### src/rtl/fetch_stage_if.sv
// Handshake bundle between the fetch stage, instruction memory and decode.
// master = fetch stage side, slave = memory/decode/control side.
interface fetch_stage_if;
  logic        stall;
  logic        redirect;
  logic [15:0] redirect_pc;
  logic        imem_read;
  logic [15:0] imem_address;
  logic [15:0] imem_rdata;
  logic        imem_resp;
  logic [15:0] npc;
  logic [15:0] ir;
  logic        valid;

  modport master (
    input  stall, redirect, redirect_pc, imem_rdata, imem_resp,
    output imem_read, imem_address, npc, ir, valid
  );

  modport slave (
    output stall, redirect, redirect_pc, imem_rdata, imem_resp,
    input  imem_read, imem_address, npc, ir, valid
  );
endinterface

### src/rtl/fetch_stage.sv
// LC-3b instruction fetch stage.
// Keeps the PC, issues multi-cycle instruction-memory reads and hands
// npc/ir/valid to decode through registers. A redirect squashes any
// wrong-path instruction; an in-flight read is always allowed to finish
// (DRAIN) before fetching from the new target.
// Optional macro FETCH_PERF_CNT_EN adds fetch_count/squash_count outputs.
module fetch_stage #(
  parameter logic [15:0] RESET_PC = 16'h0000
) (
  input  logic          clk,
  input  logic          rst_n,
  fetch_stage_if.master bus
`ifdef FETCH_PERF_CNT_EN
  ,
  output logic [31:0]   fetch_count,
  output logic [31:0]   squash_count
`endif
);

  typedef enum logic [1:0] {
    FETCH = 2'd0,
    HOLD  = 2'd1,
    DRAIN = 2'd2
  } state_t;

  state_t      state;
  logic [15:0] pc;
  logic [15:0] tgt;
  logic [15:0] ibuf;
  logic [15:0] npc_q;
  logic [15:0] ir_q;
  logic        valid_q;

  logic [15:0] redirect_tgt;
  logic [15:0] pc_plus2;

  assign redirect_tgt = bus.redirect_pc & 16'hFFFE;
  assign pc_plus2     = pc + 16'd2;

  assign bus.imem_read    = rst_n && (state != HOLD);
  assign bus.imem_address = pc;
  assign bus.npc          = npc_q;
  assign bus.ir           = ir_q;
  assign bus.valid        = valid_q;

  // Fetch control: redirect beats stall, stall beats a memory response.
  always_ff @(posedge clk) begin
    if (!rst_n) begin
      state   <= FETCH;
      pc      <= RESET_PC;
      tgt     <= 16'h0000;
      ibuf    <= 16'h0000;
      npc_q   <= 16'h0000;
      ir_q    <= 16'h0000;
      valid_q <= 1'b0;
    end else begin
      case (state)
        FETCH: begin
          if (bus.redirect) begin
            valid_q <= 1'b0;
            if (bus.imem_resp) begin
              pc <= redirect_tgt;
            end else begin
              tgt   <= redirect_tgt;
              state <= DRAIN;
            end
          end else if (bus.stall) begin
            if (bus.imem_resp) begin
              ibuf  <= bus.imem_rdata;
              state <= HOLD;
            end
          end else if (bus.imem_resp) begin
            ir_q    <= bus.imem_rdata;
            npc_q   <= pc_plus2;
            valid_q <= 1'b1;
            pc      <= pc_plus2;
          end else begin
            valid_q <= 1'b0;
          end
        end
        HOLD: begin
          if (bus.redirect) begin
            pc      <= redirect_tgt;
            valid_q <= 1'b0;
            state   <= FETCH;
          end else if (!bus.stall) begin
            ir_q    <= ibuf;
            npc_q   <= pc_plus2;
            valid_q <= 1'b1;
            pc      <= pc_plus2;
            state   <= FETCH;
          end
        end
        DRAIN: begin
          valid_q <= 1'b0;
          if (bus.redirect) begin
            tgt <= redirect_tgt;
          end
          if (bus.imem_resp) begin
            pc    <= bus.redirect ? redirect_tgt : tgt;
            state <= FETCH;
          end
        end
        default: begin
          state   <= FETCH;
          valid_q <= 1'b0;
        end
      endcase
    end
  end

`ifdef FETCH_PERF_CNT_EN
  logic load_evt;
  logic drop_evt;

  // Classify this cycle as an instruction hand-off and/or a squashed instruction.
  always_comb begin
    load_evt = 1'b0;
    drop_evt = 1'b0;
    case (state)
      FETCH: begin
        load_evt = !bus.redirect && !bus.stall && bus.imem_resp;
        drop_evt = bus.redirect && bus.imem_resp;
      end
      HOLD: begin
        load_evt = !bus.redirect && !bus.stall;
        drop_evt = bus.redirect;
      end
      DRAIN: begin
        drop_evt = bus.imem_resp;
      end
      default: begin
        load_evt = 1'b0;
        drop_evt = 1'b0;
      end
    endcase
  end

  // Free-running event counters, wrapping at 2^32.
  always_ff @(posedge clk) begin
    if (!rst_n) begin
      fetch_count  <= 32'd0;
      squash_count <= 32'd0;
    end else begin
      if (load_evt) fetch_count <= fetch_count + 32'd1;
      if (drop_evt) squash_count <= squash_count + 32'd1;
    end
  end
`endif

endmodule

### src/flat_wrapper.sv
// flat-port wrapper written by rule: the top's interface ports become plain ports
module fetch_stage_flat 
#(
  parameter logic [15:0] RESET_PC = 16'h0000
)
  (clk, rst_n, bus_stall, bus_redirect, bus_redirect_pc, bus_imem_rdata, bus_imem_resp, bus_imem_read, bus_imem_address, bus_npc, bus_ir, bus_valid);
  fetch_stage_if bus_i ();
  input  logic clk;
  input  logic rst_n;
  input wire logic [$bits(bus_i.stall)-1:0] bus_stall;
  input wire logic [$bits(bus_i.redirect)-1:0] bus_redirect;
  input wire logic [$bits(bus_i.redirect_pc)-1:0] bus_redirect_pc;
  input wire logic [$bits(bus_i.imem_rdata)-1:0] bus_imem_rdata;
  input wire logic [$bits(bus_i.imem_resp)-1:0] bus_imem_resp;
  output wire logic [$bits(bus_i.imem_read)-1:0] bus_imem_read;
  output wire logic [$bits(bus_i.imem_address)-1:0] bus_imem_address;
  output wire logic [$bits(bus_i.npc)-1:0] bus_npc;
  output wire logic [$bits(bus_i.ir)-1:0] bus_ir;
  output wire logic [$bits(bus_i.valid)-1:0] bus_valid;
  assign bus_i.stall = bus_stall;
  assign bus_i.redirect = bus_redirect;
  assign bus_i.redirect_pc = bus_redirect_pc;
  assign bus_i.imem_rdata = bus_imem_rdata;
  assign bus_i.imem_resp = bus_imem_resp;
  assign bus_imem_read = bus_i.imem_read;
  assign bus_imem_address = bus_i.imem_address;
  assign bus_npc = bus_i.npc;
  assign bus_ir = bus_i.ir;
  assign bus_valid = bus_i.valid;
  fetch_stage #(.RESET_PC(RESET_PC)) u_core (.clk(clk), .rst_n(rst_n), .bus(bus_i));
endmodule
### config.mk
export PLATFORM = ihp-sg13g2
export DESIGN_NAME = fetch_stage_flat
export DESIGN_NICKNAME = d
export VERILOG_FILES = /design/src/rtl/fetch_stage_if.sv /design/src/rtl/fetch_stage.sv /design/src/flat_wrapper.sv
export SDC_FILE = /design/constraint.sdc
export NUM_CORES = 1
export LEC_CHECK = 0
export BUFFER_PORTS_ARGS = -buffer_cell sg13g2_buf_2
export CAP_MARGIN = 0
export CORE_MARGIN = 20
export CORE_UTILIZATION = 51
export CTS_CLUSTER_DIAMETER = 150
export DETAILED_ROUTE_END_ITERATION = 6
export GPL_ROUTABILITY_DRIVEN = 0
export PLACE_DENSITY = 0.76
export SLEW_MARGIN = 30
export SYNTH_ARGS = -nofsm -noshare
export SYNTH_HDL_FRONTEND = slang
export SYNTH_SLANG_ARGS = --single-unit
### constraint.sdc
create_clock -name clk -period 1.4 [get_ports clk]
set_clock_uncertainty 0.2 [all_clocks]
set_input_delay 0 -clock clk [delete_from_list [all_inputs] [get_ports clk]]
set_output_delay 0 -clock clk [all_outputs]
set_load 0.03 [all_outputs]
# [Yosys cells after proc, flatten, opt, wreduce, memory -nomap -nowiden]
# Index checks and enable logic that the tools add are counted.
[op_classes] n_addsub=1 n_eq_ne=16 n_mux=35 bitwise=1 reduce_logical=11
[ops] cell="$mux W16" count=17
[ops] cell="$pmux W16 S2" count=3
[ops] cell="$pmux W16 S3" count=1
[ops] cell="$add A16 B2 Y16 const B" count=1
[ops] cell="$ne A2 B2 Y1 const B" count=8
[ops] cell="$ne A3 B3 Y1 const B" count=5
[ops] cell="$mux W2" count=7
[ops] cell="$reduce_and A5 Y1" count=2
[ops] cell="$pmux W2 S3" count=1
[ops] cell="$reduce_and A6 Y1" count=1
[ops] cell="$mux W1" count=5
[ops] cell="$reduce_and A4 Y1" count=1
[ops] cell="$reduce_bool A2 Y1" count=2
[ops] cell="$reduce_and A3 Y1" count=1
[ops] cell="$reduce_bool A3 Y1" count=1
[ops] cell="$eq A2 B1 Y1 const B" count=1
[ops] cell="$eq A2 B2 Y1 const B" count=1
[ops] cell="$logic_not A2 Y1" count=1
[ops] cell="$ne A2 B1 Y1 const B" count=1
[ops] cell="$pmux W1 S2" count=1
[ops] cell="$reduce_and A2 Y1" count=1
[ops] cell="$logic_and A1 B1 Y1" count=1
[ops] cell="$not A1 Y1" count=1
[word_totals] ff_bits=83 input_bits=37 output_inout_bits=50 word_cells=71

# [Depth between registers and ports, before layout]
# Gate-level depths: netlist (run 1).
[depth] word_depth=5 depth_mapped=8 ltp_nobuf=5

# [Least setup slack after synthesis (run 1)]
# No wires, ideal clock.
[synth_path] path_kind="register to register" from="reg u_core.pc[6], in the netlist u_core.bus.imem_address[6]" to="reg u_core.pc[14], in the netlist u_core.bus.imem_address[14]" setup_ps=126 t_arrival_ps=1096 t_required_ps=1074 path_slack_ps=-23 path_stages_with_launch=8 n_path_buf=2 period_less_slack_ps=1423 path_cell_list="dfrbpq_1 buf_8 nand4_1 buf_4 nor3_2 and2_1 mux2_1 a21oi_1"
[synth_via] elab_chain_cells=5 word_cells_on_any_way=7 cone_classes="add/sub (1); mux (6)"
[synth_lines] item="from (decl)" line="fetch_stage.sv:27" rtl="logic [15:0] pc;"
[synth_lines] item="from (signal assigned)" line="fetch_stage.sv:62" rtl="pc <= redirect_tgt;"
[synth_lines] item="from (signal assigned)" line="fetch_stage.sv:76" rtl="pc <= pc_plus2;"
[synth_lines] item="from (signal assigned)" line="fetch_stage.sv:83" rtl="pc <= redirect_tgt;"
[synth_lines] item="$add A16 B2 Y16 (*)" line="fetch_stage.sv:38" rtl="assign pc_plus2 = pc + 16'd2;"
[synth_lines] item="$mux W16" line="fetch_stage.sv:72" rtl="end else if (bus.imem_resp) begin"
[synth_lines] item="$mux W16" line="fetch_stage.sv:67" rtl="end else if (bus.stall) begin"
[synth_lines] item="$mux W16" line="fetch_stage.sv:59" rtl="if (bus.redirect) begin"
[synth_lines] item="$pmux W16 S3 (*)" line="fetch_stage.sv:57" rtl="case (state)"
# Mark *: on every way between the ends. The rest lies on a longest branch, timed or not. The select of a mux whose other input is x is not followed.
# A chain may end at the register's enable or synchronous reset.

# [Worst setup path after layout (run 1)]
[layout_path] from="reg u_core.state[1]" to="reg u_core.pc[7], in the netlist u_core.bus.imem_address[7]"
[layout_via] elab_chain_cells=3 word_cells_on_any_way=10 cone_classes="eq/ne (6); mux (1); reduce/logical (3)"
[layout_lines] item="from (decl)" line="fetch_stage.sv:26" rtl="state_t state;"
[layout_lines] item="from (signal assigned)" line="fetch_stage.sv:49" rtl="state <= FETCH;"
[layout_lines] item="from (signal assigned)" line="fetch_stage.sv:65" rtl="state <= DRAIN;"
[layout_lines] item="from (signal assigned)" line="fetch_stage.sv:70" rtl="state <= HOLD;"
[layout_lines] item="$eq A2 B1 Y1, or another cell as far along" line="fetch_stage.sv:57"
[layout_lines] item="$ne A3 B3 Y1 (no line), or another cell as far along"
[layout_lines] item="$reduce_and A5 Y1 (no line)"
# Parallel ways exist; a longest one is shown, timed or not.

==> results of run 1 <==
==> per-stage QoR <==
| step | TNS (ns) | setup WS, ns | area [sq um] |
|---|---|---|---|
| finish | 0 | 0.0306 | 10600 |
| global route | -0.151 | -0.0349 | 10600 |
| CTS | 0 | 0.0134 | 10500 |
| detailed placement | 0 | 0.0386 | 9400 |
| global placement | 0 | 0.0274 | 9400 |
| floorplan | 0 | 0.0258 | 8510 |
==> power groups by stage <==
stage | combinational [uW] | clock, uW | sequential (uW)
finish | 563 | 1570 | 3370
global route | 613 | 1700 | 3380
CTS | 549 | 1600 | 3370
detailed placement | 483 | 0 | 3410
global placement | 473 | 0 | 3400
floorplan | 271 | 0 | 3450
==> area by class of cell <==
class / instances / share of cell area, %
clock buffers: 19 / 3.84
clock inverters: 13 / 0.669
inverters: 5 / 0.257
multi-input cells: 340 / 31.8
flip-flops and latches: 83 / 38.6
tie cells: 83 / 5.70
repair buffers: 191 / 19.1
==> cell usage in the layout (no fill, tap or decap), types with 2 or more instances in the layout <==
cell type | synthesis | layout
xnor2_1 | 5 | 5
o21ai_1 | 12 | 12
nand3_1 | 6 | 6
tiehi | 1 | 83
dlygate4sd3_1 | 0 | 39
buf_8 | 1 | 20
buf_2 | 9 | 97
nor2_1 | 49 | 49
inv_1 | 5 | 18
buf_4 | 14 | 6
nor2b_1 | 3 | 2
a22oi_1 | 7 | 7
or2_1 | 2 | 2
nor2_2 | 2 | 2
nor3_1 | 16 | 16
and2_1 | 20 | 19
buf_1 | 20 | 48
nand3b_1 | 2 | 2
dfrbpq_2 | 0 | 8
a21o_1 | 2 | 2
nand2_1 | 67 | 67
a21oi_1 | 65 | 64
nand4_1 | 4 | 4
a221oi_1 | 8 | 8
mux2_1 | 32 | 32
nand2b_1 | 21 | 21
xor2_1 | 8 | 8
nor4_1 | 4 | 4
dfrbpq_1 | 83 | 75
==> repair_timing <==
item / CTS / global route
setup endpoints to repair: 1 / 33
setup buffers: 0 / 4
gates cloned: 0 / 0
hold endpoints to repair: 83 / 2
resized for setup: 1 / 9
hold buffers: 37 / 2
pin swaps: 0 / 6
==> cells by family (layout without fill, tap and decap cells) <==
| family | count (synthesis) | count (layout) |
|---|---|---|
| simple gates | 201 | 201 |
| compound gates | 94 | 94 |
| flops | 83 | 83 |
| buf+inv | 49 | 228 |
| mux | 32 | 32 |
| xor+xnor | 13 | 13 |
| other cells | 1 | 83 |
==> tightest hold or removal path, delay by kind of cell <==
kind | cells | cell delay, ns
AND/OR/NAND/NOR | 1 | 0.03
buffers and inverters | 2 | 0.44
AO/OA/AOI/OAI | 1 | 0.05
==> per-layer routing <==
layer,part of all wire (%),wire length [um]
Metal2,56,9160
Metal3,41,6680
Metal4,3.3,535
Metal5,0,0
==> cells in the mapped netlist, drive strengths merged (4+ instances only) <==
cell type	number
dfrbpq	83
nand2	68
a21oi	65
nor2	51
buf	44
mux2	32
nand2b	21
and2	20
nor3	17
o21ai	12
a221oi	8
xor2	8
a22oi	7
nand3	6
inv	5
nor4	5
xnor2	5
nand4	4
==> flip-flops by register name (all words and copies together), names as in the netlist <==
name / flops
u_core.ibuf: 16
u_core.bus.imem_address: 16
u_core.tgt: 16
u_core.state: 2
u_core.bus.valid: 1
u_core.bus.ir: 16
u_core.bus.npc: 16
==> worst max path at each step <==
| stage | slack (ns) | startpoint | endpoint |
|---|---|---|---|
| 2_1_floorplan | 0.03 | u_core.bus.imem_address[7] | u_core.bus.imem_address[14] |
| 3_3_place_gp | 0.03 | u_core.bus.imem_address[4] | u_core.bus.imem_address[14] |
| 3_5_place_dp | 0.04 | u_core.state[1] | u_core.bus.ir[6] |
| 4_1_cts | 0.01 | u_core.bus.imem_address[4] | u_core.bus.imem_address[14] |
| 5_1_grt | -0.03 | u_core.bus.imem_address[4] | u_core.bus.imem_address[15] |
| 6_report | 0.03 | u_core.state[1] | u_core.bus.imem_address[7] |
==> metrics.md, run 1 <==
| Metric | Value |
|---|---|
| Pins over their slew limit | `0` |
| Pwr Density | `approximately 520 nW/um^2` |
| H-tree depth | `4` |
| Hold endpoint | `u_core.tgt[13]` |
| Die area | `~27000 sq um` |
| Combinational cell fraction of total power | `10.2%` |
| Worst R2R Path Depth | `6` |
| Post-synth top area cell | `dfrbpq_1` |
| R2r startpoint | `u_core.state[1]` |
| # clock sinks | `83` |
| Syn Inst Count | `about 470` |
| Clock Power Share | `between 20% and 30%` |
| Synth area leaders | `dfrbpq_1, a21oi_1, mux2_1` |
| Worst VDD drop | `~0.023 V` |
| I/O pin cnt | `between 80 and 90` |
| Class of the most critical setup path | `reg2reg` |
| Clock latency on the worst-skew pair | `roughly 0.34 ns` |
| Synth Cell Area | `just under 8000 sq um` |
| Startpoint Class | `flop` |
| Hold_sp | `bus_redirect_pc[13]` |
| Xor-xnor portion of the synthesized cell area | `between 2 and 2.5%` |
| Die Ht | `165 um` |
| Metal4 Usage GRT | `less than 1%` |
| CP max stage cell | `a221oi_1` |
| Simple-Gate Fraction of Synth Area | `21.1%` |
| Antenna violations before repair | `0` |
| Placed instance count | `659` |
| Antenna Cells | `0` |
| Row Count | `32` |
| Remaining global-route overflow | `0` |
| Mux cell area share after synthesis | `between 7 and 8%` |
| Seq pwr share | `61.2%` |
| Hold violation count in the final report | `0` |
| Area fraction of the dominant cell type after synthesis | `about half` |
| Total power | `~5500 uW` |
| Main combinational cell family by area after synthesis | `simple AND/OR/NAND/NOR gates` |
| Lkg Pwr | `around 0.35 uW` |
| Layout cell share with drive strength beyond 1 | `18.9%` |
| Maximum clock frequency | `around 730 MHz` |
| Reg2Reg Setup Slack | `a little over 0.03 ns` |
| Total GRT Usage | `~8%` |
| Worst Tran Pin Value | `between 0.2 and 0.3 ns` |
| Multi-input logic area | `3370 sq um` |
| Mapped Avg Cell Area | `16.7 sq um` |
| Rel. slew slack | `around nine tenths` |
| P_sw | `roughly 1000 uW` |
| Vias per inst | `5.29` |
| Clock period minus worst slack | `between 1 and 1.5 ns` |
| Top Usage Layer GRT | `Metal2` |
| Crit Path Max Fanout | `6` |
| CTS tree | `done` |
| Initial cell density of the core | `a little over half` |
| Chip width | `165 um` |
| Post-route ant nets | `0` |
| WP data required | `roughly 1.4 ns` |
| Clock buffer depth | `2` |
| Max_cap viols | `0` |
| First-pass GRT wire length | `around 25 mm` |
| Core Box Area | `15000 sq um` |
| RSZ-0062 raised after global routing | `true` |
| Main synth FF type | `dfrbpq_1` |
| Metal2 track utilization from global routing | `between 20% and 30%` |
| Nets@finish | `around 760` |
| Compound-Gate Fraction of Synth Area | `11.6%` |
| Cell Int Power | `roughly 4500 uW` |
| Routed WL | `16.4 mm` |
| Tapcell Cnt | `0` |
| Root Driver | `buf_4` |
| Crit path max-delay family | `compound AO/OA/AOI/OAI gates` |
| FF+latch area | `4080 sq um` |
| Drt pass-1 iters | `4` |
| Netlist cell types | `32` |
| Vias after detailed routing | `about 3900` |
| CP max stage delay | `0.23 ns` |
| DRC viols | `0` |
| HP Class | `in2reg` |
| FILL cells | `719` |
| Hpwl dp | `about 12 mm` |
| Layout area overhead | `33.7%` |
| Synth Register Bits | `83` |
| Crit path cell chain | `buf_1 > a221oi_1 > buf_1 > o21ai_1 > a221oi_1 > nor2_1` |
| Reg-to-Reg End | `u_core.bus.imem_address[7]` |
| Routed len/inst | `22.3 um` |
| Max-fanout violation count | `1` |
| CP arrival | `between 1 and 1.5 ns` |
| CP bufs+invs | `2` |
| Warnings, synthesis | `1` |
| Status | `complete, but fails checks` |
| Worst-path clk slew | `around 0.04 ns` |
| Metal3 Use GR | `about an eighth` |
| Hold_ws | `around 0.019 ns` |
| Util after Layout | `approximately 70%` |
| WP depth | `6` |
| Initial DRC count | `around 170` |
| Total clock buffers created by CTS | `17` |
| Final setup violating endpoints | `0` |
| Final cell count without fillers | `between 700 and 800` |
| Crit. End Element | `flop` |
| Largest net degree at the start of global routing | `17` |
| Input/output buffers | `between 80 and 90` |
| Hold path depth | `4` |
| Vias in the first global route | `3973` |
| Sw Ratio | `a little under a fifth` |
| Failing checks | `fanout limit` |
| Period utilization | `between 90% and 100%` |
| Sequential share of the synthesized area | `approximately half` |
Note: power is estimated with default switching activity, not from simulation.
==> run 2: changes to the inputs <==
HOLD_SLACK_MARGIN = 0.06   (was unset)
==> run 2 against run 1 <==
The flow still finishes with violations (fanout limit); first-iteration DRC count rose by 2.3%; non-clock buffer count rose by 13; routed wire length rose by 1.5%; clock power barely moved; critical path type unchanged; critical endpoint unchanged; largest power group unchanged.
==> metrics.md, run 2 (synthesis results as in run 1) <==
| Metric | Value |
|---|---|
| I/O pin cnt | `87` |
| Layout area overhead | `36.3%` |
| Largest net degree at the start of global routing | `17` |
| Remaining global-route overflow | `0` |
| Nets@finish | `771` |
| Util after Layout | `between 70% and 80%` |
| Metal3 WL | `approximately 6.8 mm` |
| Die Ht | `approximately 160 um` |
| First-pass GRT wire length | `around 26 mm` |
| Total GRT Usage | `8.39%` |
| Max-fanout violation count | `1` |
| Status | `complete, but fails checks` |
| Routed len/inst | `about 22 um` |
| Rel. slew slack | `about 90%` |
| Total clock buffers created by CTS | `17` |
| Failing checks | `fanout limit` |
| Placed instance count | `659` |
| Layout cell share with drive strength beyond 1 | `between 10% and 20%` |
| Vias after detailed routing | `around 4000` |
| Hold violation count in the final report | `0` |
| CP arrival | `roughly 1.4 ns` |
| Final setup violating endpoints | `0` |
| Pins over their slew limit | `0` |
| Pwr Density | `513 nW/um^2` |
| CTS tree | `done` |
| # clock sinks | `between 80 and 90` |
| Input/output buffers | `85` |
| Root Driver | `buf_4` |
| Post-route ant nets | `0` |
| Most common cell after layout, fill and taps aside | `buf_2` |
| Period utilization | `a little over nine tenths` |
| R2r startpoint | `u_core.state[1]` |
| Maximum clock frequency | `around 740 MHz` |
| Drt pass-1 iters | `4` |
| Commonest non-fill, non-tap cells in the layout | `buf_2, tiehi, dfrbpq_1` |
| Initial cell density of the core | `between 50 and 60%` |
| Post-Place Setup Slack | `~0.039 ns` |
| WP data required | `around 1.4 ns` |
| Final worst setup slack | `about 0.050 ns` |
| Metal2 Routed Length | `9.12 mm` |
| Tapcell Cnt | `0` |
| Clock period minus worst slack | `between 1 and 1.5 ns` |
| Hpwl dp | `around 12 mm` |
| Worst Tran Pin Value | `approximately 0.26 ns` |
| Vias in the first global route | `about 4000` |
| Startpoint Class | `flop` |
| Routed WL | `around 17 mm` |
| Antenna Cells | `0` |
| Lkg Pwr | `between 0.3 and 0.4 uW` |
| Max_cap viols | `0` |
| DRC viols | `0` |
| Class of the most critical setup path | `reg2reg` |
| Initial DRC count | `approximately 180` |
| H-tree depth | `4` |
| Row Count | `32` |
| Vias per inst | `between 5 and 6` |
| Hold_sp | `u_core.tgt[0]` |
| Crit. End Element | `flop` |
| Critical path launch point | `u_core.state[1]` |
| Worst VDD drop | `0.0222 V` |
| Clock buffer depth | `2` |
| Final cell count without fillers | `between 700 and 800` |
| Crit Path Max Fanout | `6` |
| Metal4 wire len | `around 720 um` |
| RSZ-0062 raised after global routing | `true` |
| Clock latency on the worst-skew pair | `about 0.34 ns` |
| Worst-path clk slew | `~0.04 ns` |
| Chip width | `around 160 um` |
| Antenna violations before repair | `0` |
| Die area | `27100 sq um` |
| HP Class | `reg2reg` |
| Core Box Area | `15000 sq um` |
-- run 2: cell types whose count changed in the layout (fill, tap and decap cells not counted) --
cell / previous run / this run
buf_1: 48 / 49
buf_2: 97 / 96
dlygate4sd3_1: 39 / 52
-- run 2: cell type report --
| type | count | area (sq um) |
|---|---|---|
| Timing Repair Buffer | 204 | 2230 |
| Clock inverter | 13 | 70.8 |
| Fill cell | 693 | 4260 |
| Tie cell | 83 | 602 |
| Multi-Input combinational cell | 340 | 3370 |
| Clock buffer | 19 | 406 |
| Inverter | 5 | 27.2 |
| Sequential cell | 83 | 4080 |
-- run 2: final timing paths --
path              slack [ns]                         end  depth (start not counted)
hold reg to reg         0.08               u_core.tgt[0]                          2
setup / recovery        0.05  u_core.bus.imem_address[7]                          6
hold / removal          0.08               u_core.tgt[0]                          2
setup reg to reg        0.05  u_core.bus.imem_address[7]                          6
-- run 2: through the flow --
stage	area [sq um]	power, uW	hold slack [ns]	setup TNS [ns]
floorplan	8510	3720	-0.111	0
global route	10800	5710	0.0805	-0.0920
CTS	10700	5540	0.0745	0
detailed placement	9400	3890	-0.0144	0
global placement	9400	3870	-0.0182	0
finish	10800	5530	0.0825	0
-- run 2: critical path, cell delays in order (launching register included) --
cell and delay (ns):
dfrbpq_2 0.21, buf_1 0.12, a221oi_1 0.22, buf_1 0.19
o21ai_1 0.08, a221oi_1 0.16, nor2_1 0.06
-- run 2: report_power, final --
| part | total, uW | internal, uW | switching [uW] |
|---|---|---|---|
| registers | 3370 | 3330 | 41.5 |
| logic | 584 | 282 | 302 |
| clock network | 1570 | 906 | 663 |
| total | 5530 | 4520 | 1010 |
-- run 2: layer usage --
layer	part of all wire [%]	up-vias	global-route usage, %
Metal5	0	-	0
Metal2	55	1729	22.4
Metal3	41	119	12.3
Metal1	-	2114	-
Metal4	4.3	0	0.0680
-- run 2: repair_timing --
action,in CTS,in global routing
resized for setup,1,8
endpoints found under the setup margin,1,34
pin swaps,0,6
setup buffers,0,4
hold buffers,52,0
hold endpoints to repair,83,0
==> run 3: changes to the inputs <==
CAP_MARGIN = 15   (was 0)
SETUP_SLACK_MARGIN = 0.4   (was unset)
==> run 3 against run 2 <==
Setup slack got worse by 0.058 ns; largest cell class unchanged; via count is 8.9% higher; flip-flop and latch count is the same; largest power group unchanged; total power up 3.9%; routed wire length rose by 16%; final cell count increased by 7.0%; the run ends with fanout limit, setup timing unresolved; hold slack improved by 0.010 ns.
==> metrics.md, run 3 (synthesis results as in run 1) <==
| Metric | Value |
|---|---|
| Die Ht | `165 um` |
| Routed len/inst | `around 24 um` |
| Layout area overhead | `57.6%` |
| Clock buffer depth | `2` |
| Worst-path clk slew | `roughly 0.04 ns` |
| # clock sinks | `83` |
| Clock period minus worst slack | `1.41 ns` |
| Final setup violating endpoints | `1` |
| Hpwl dp | `roughly 12 mm` |
| Clock latency on the worst-skew pair | `about 0.34 ns` |
| Lkg Pwr | `0.292 uW` |
| Antenna violations before repair | `0` |
| Routed WL | `19.3 mm` |
| I/O pin cnt | `87` |
| H-tree depth | `4` |
| Drt pass-1 iters | `4` |
| Hold path depth | `6` |
| Chip width | `between 150 and 200 um` |
| First-pass GRT wire length | `roughly 28 mm` |
| Largest net degree at the start of global routing | `17` |
| Tapcell Cnt | `0` |
| Initial cell density of the core | `approximately 53%` |
| Failing checks | `fanout limit, setup timing` |
| Input/output buffers | `between 80 and 90` |
| Metal4 wire len | `993 um` |
| Row Count | `32` |
| Placed instance count | `between 600 and 700` |
| Hold_ws | `between 0.09 and 0.1 ns` |
| Period utilization | `101%` |
| Total GRT Usage | `under 10%` |
| RSZ-0062 raised after global routing | `true` |
| Maximum clock frequency | `slightly above 700 MHz` |
| Die area | `roughly 27000 sq um` |
| Vias in the first global route | `about 4300` |
| Class of the most critical setup path | `reg2reg` |
| Final cell count without fillers | `799` |
| Design area | `12500 sq um` |
| Crit. End Element | `flop` |
| Root Driver | `buf_4` |
| Core Box Area | `about 15000 sq um` |
| Most common cell after layout, fill and taps aside | `buf_2` |
| Worst R2R Path Depth | `8` |
| Pwr Density | `around 460 nW/um^2` |
| Remaining global-route overflow | `0` |
| Placed inst area | `about 9500 sq um` |
| DRC viols | `0` |
| Hold violation count in the final report | `0` |
| Max_cap viols | `0` |
| CP arrival | `1.43 ns` |
| Nets@finish | `about 820` |
| Commonest non-fill, non-tap cells in the layout | `buf_2, tiehi, dfrbpq_1` |
| FILL cells | `499` |
| Status | `complete, but fails checks` |
| Vias per inst | `5.40` |
| Final worst setup slack | `-0.00722 ns` |
| Max-fanout violation count | `1` |
| Pins over their slew limit | `0` |
| WP data required | `between 1 and 1.5 ns` |
| Worst Tran Pin Value | `0.250 ns` |
| Metal3 WL | `7.67 mm` |
| CTS tree | `done` |
| Crit Path Max Fanout | `6` |
| Total clock buffers created by CTS | `17` |
| Metal2 Routed Length | `roughly 11 mm` |
| Startpoint Class | `flop` |
| Rel. slew slack | `90.0%` |
| Worst VDD drop | `roughly 0.0067 V` |
| Vias after detailed routing | `~4300` |
| Antenna Cells | `0` |
| HP Class | `in2reg` |
| Layout cell share with drive strength beyond 1 | `a little over a third` |
| Post-route ant nets | `0` |
| Initial DRC count | `roughly 180` |
[run 3: per-stage QoR]
step / utilization (%) / TNS, ns / setup slack (ns) / power (uW)
final: 82.9 / -0.00722 / -0.00722 / 5740
after global routing: 82.9 / -0.0754 / -0.0228 / 5920
after CTS: 78.1 / 0 / 0.128 / 5660
after detailed placement: 63.4 / 0 / 0.00726 / 3900
after global placement: 63.4 / 0 / 0.0595 / 3890
after floorplan: - / 0 / 0.0475 / 3790
[run 3: cell type report]
| cell class | count | area, sq um | area share (%) |
|---|---|---|---|
| Inverter | 5 | 27.2 | 0.218 |
| Tie cell | 83 | 602 | 4.83 |
| Sequential cell | 83 | 4080 | 32.8 |
| Timing Repair Buffer | 256 | 3460 | 27.8 |
| Clock inverter | 13 | 70.8 | 0.568 |
| Clock buffer | 19 | 406 | 3.26 |
| Multi-Input combinational cell | 340 | 3810 | 30.6 |
[run 3: worst paths after layout]
check               startpoint                          to  slack, ns
max            u_core.state[1]  u_core.bus.imem_address[6]     -0.007
max reg2reg    u_core.state[1]  u_core.bus.imem_address[6]     -0.007
min reg2reg      u_core.tgt[0]               u_core.tgt[0]       0.10
min          bus_imem_rdata[1]            u_core.bus.ir[1]       0.09
[run 3: worst max-delay path: stages, from the launching register on]
cell	delay, ns
dfrbpq_2	0.21
nor2_2	0.07
buf_1	0.08
a221oi_1	0.24
buf_2	0.18
buf_1	0.08
o21ai_1	0.05
a221oi_1	0.13
nor2_1	0.05
[run 3: timing repair]
item | 4_1_cts | 5_1_grt
setup buffers | 29 | 23
endpoints found under the setup margin | 88 | 91
pin swaps | 35 | 28
endpoints found under the hold margin | 83 | 0
hold buffers | 61 | 0
gates resized for setup | 84 | 81
[run 3: where the power goes]
| group | internal, uW | switching, uW |
|---|---|---|
| clock network | 906 | 666 |
| logic | 424 | 370 |
| registers | 3330 | 45.2 |
| total | 4660 | 1080 |
[run 3: metal layers]
metal   vias to the layer above  part of all wire, %  global-route usage, %
Metal5                        -                0.098                      0
Metal4                        2                  5.1                  0.391
Metal3                      145                   40                   13.2
Metal2                     1942                   55                   24.5
Metal1                     2224                    -                      -
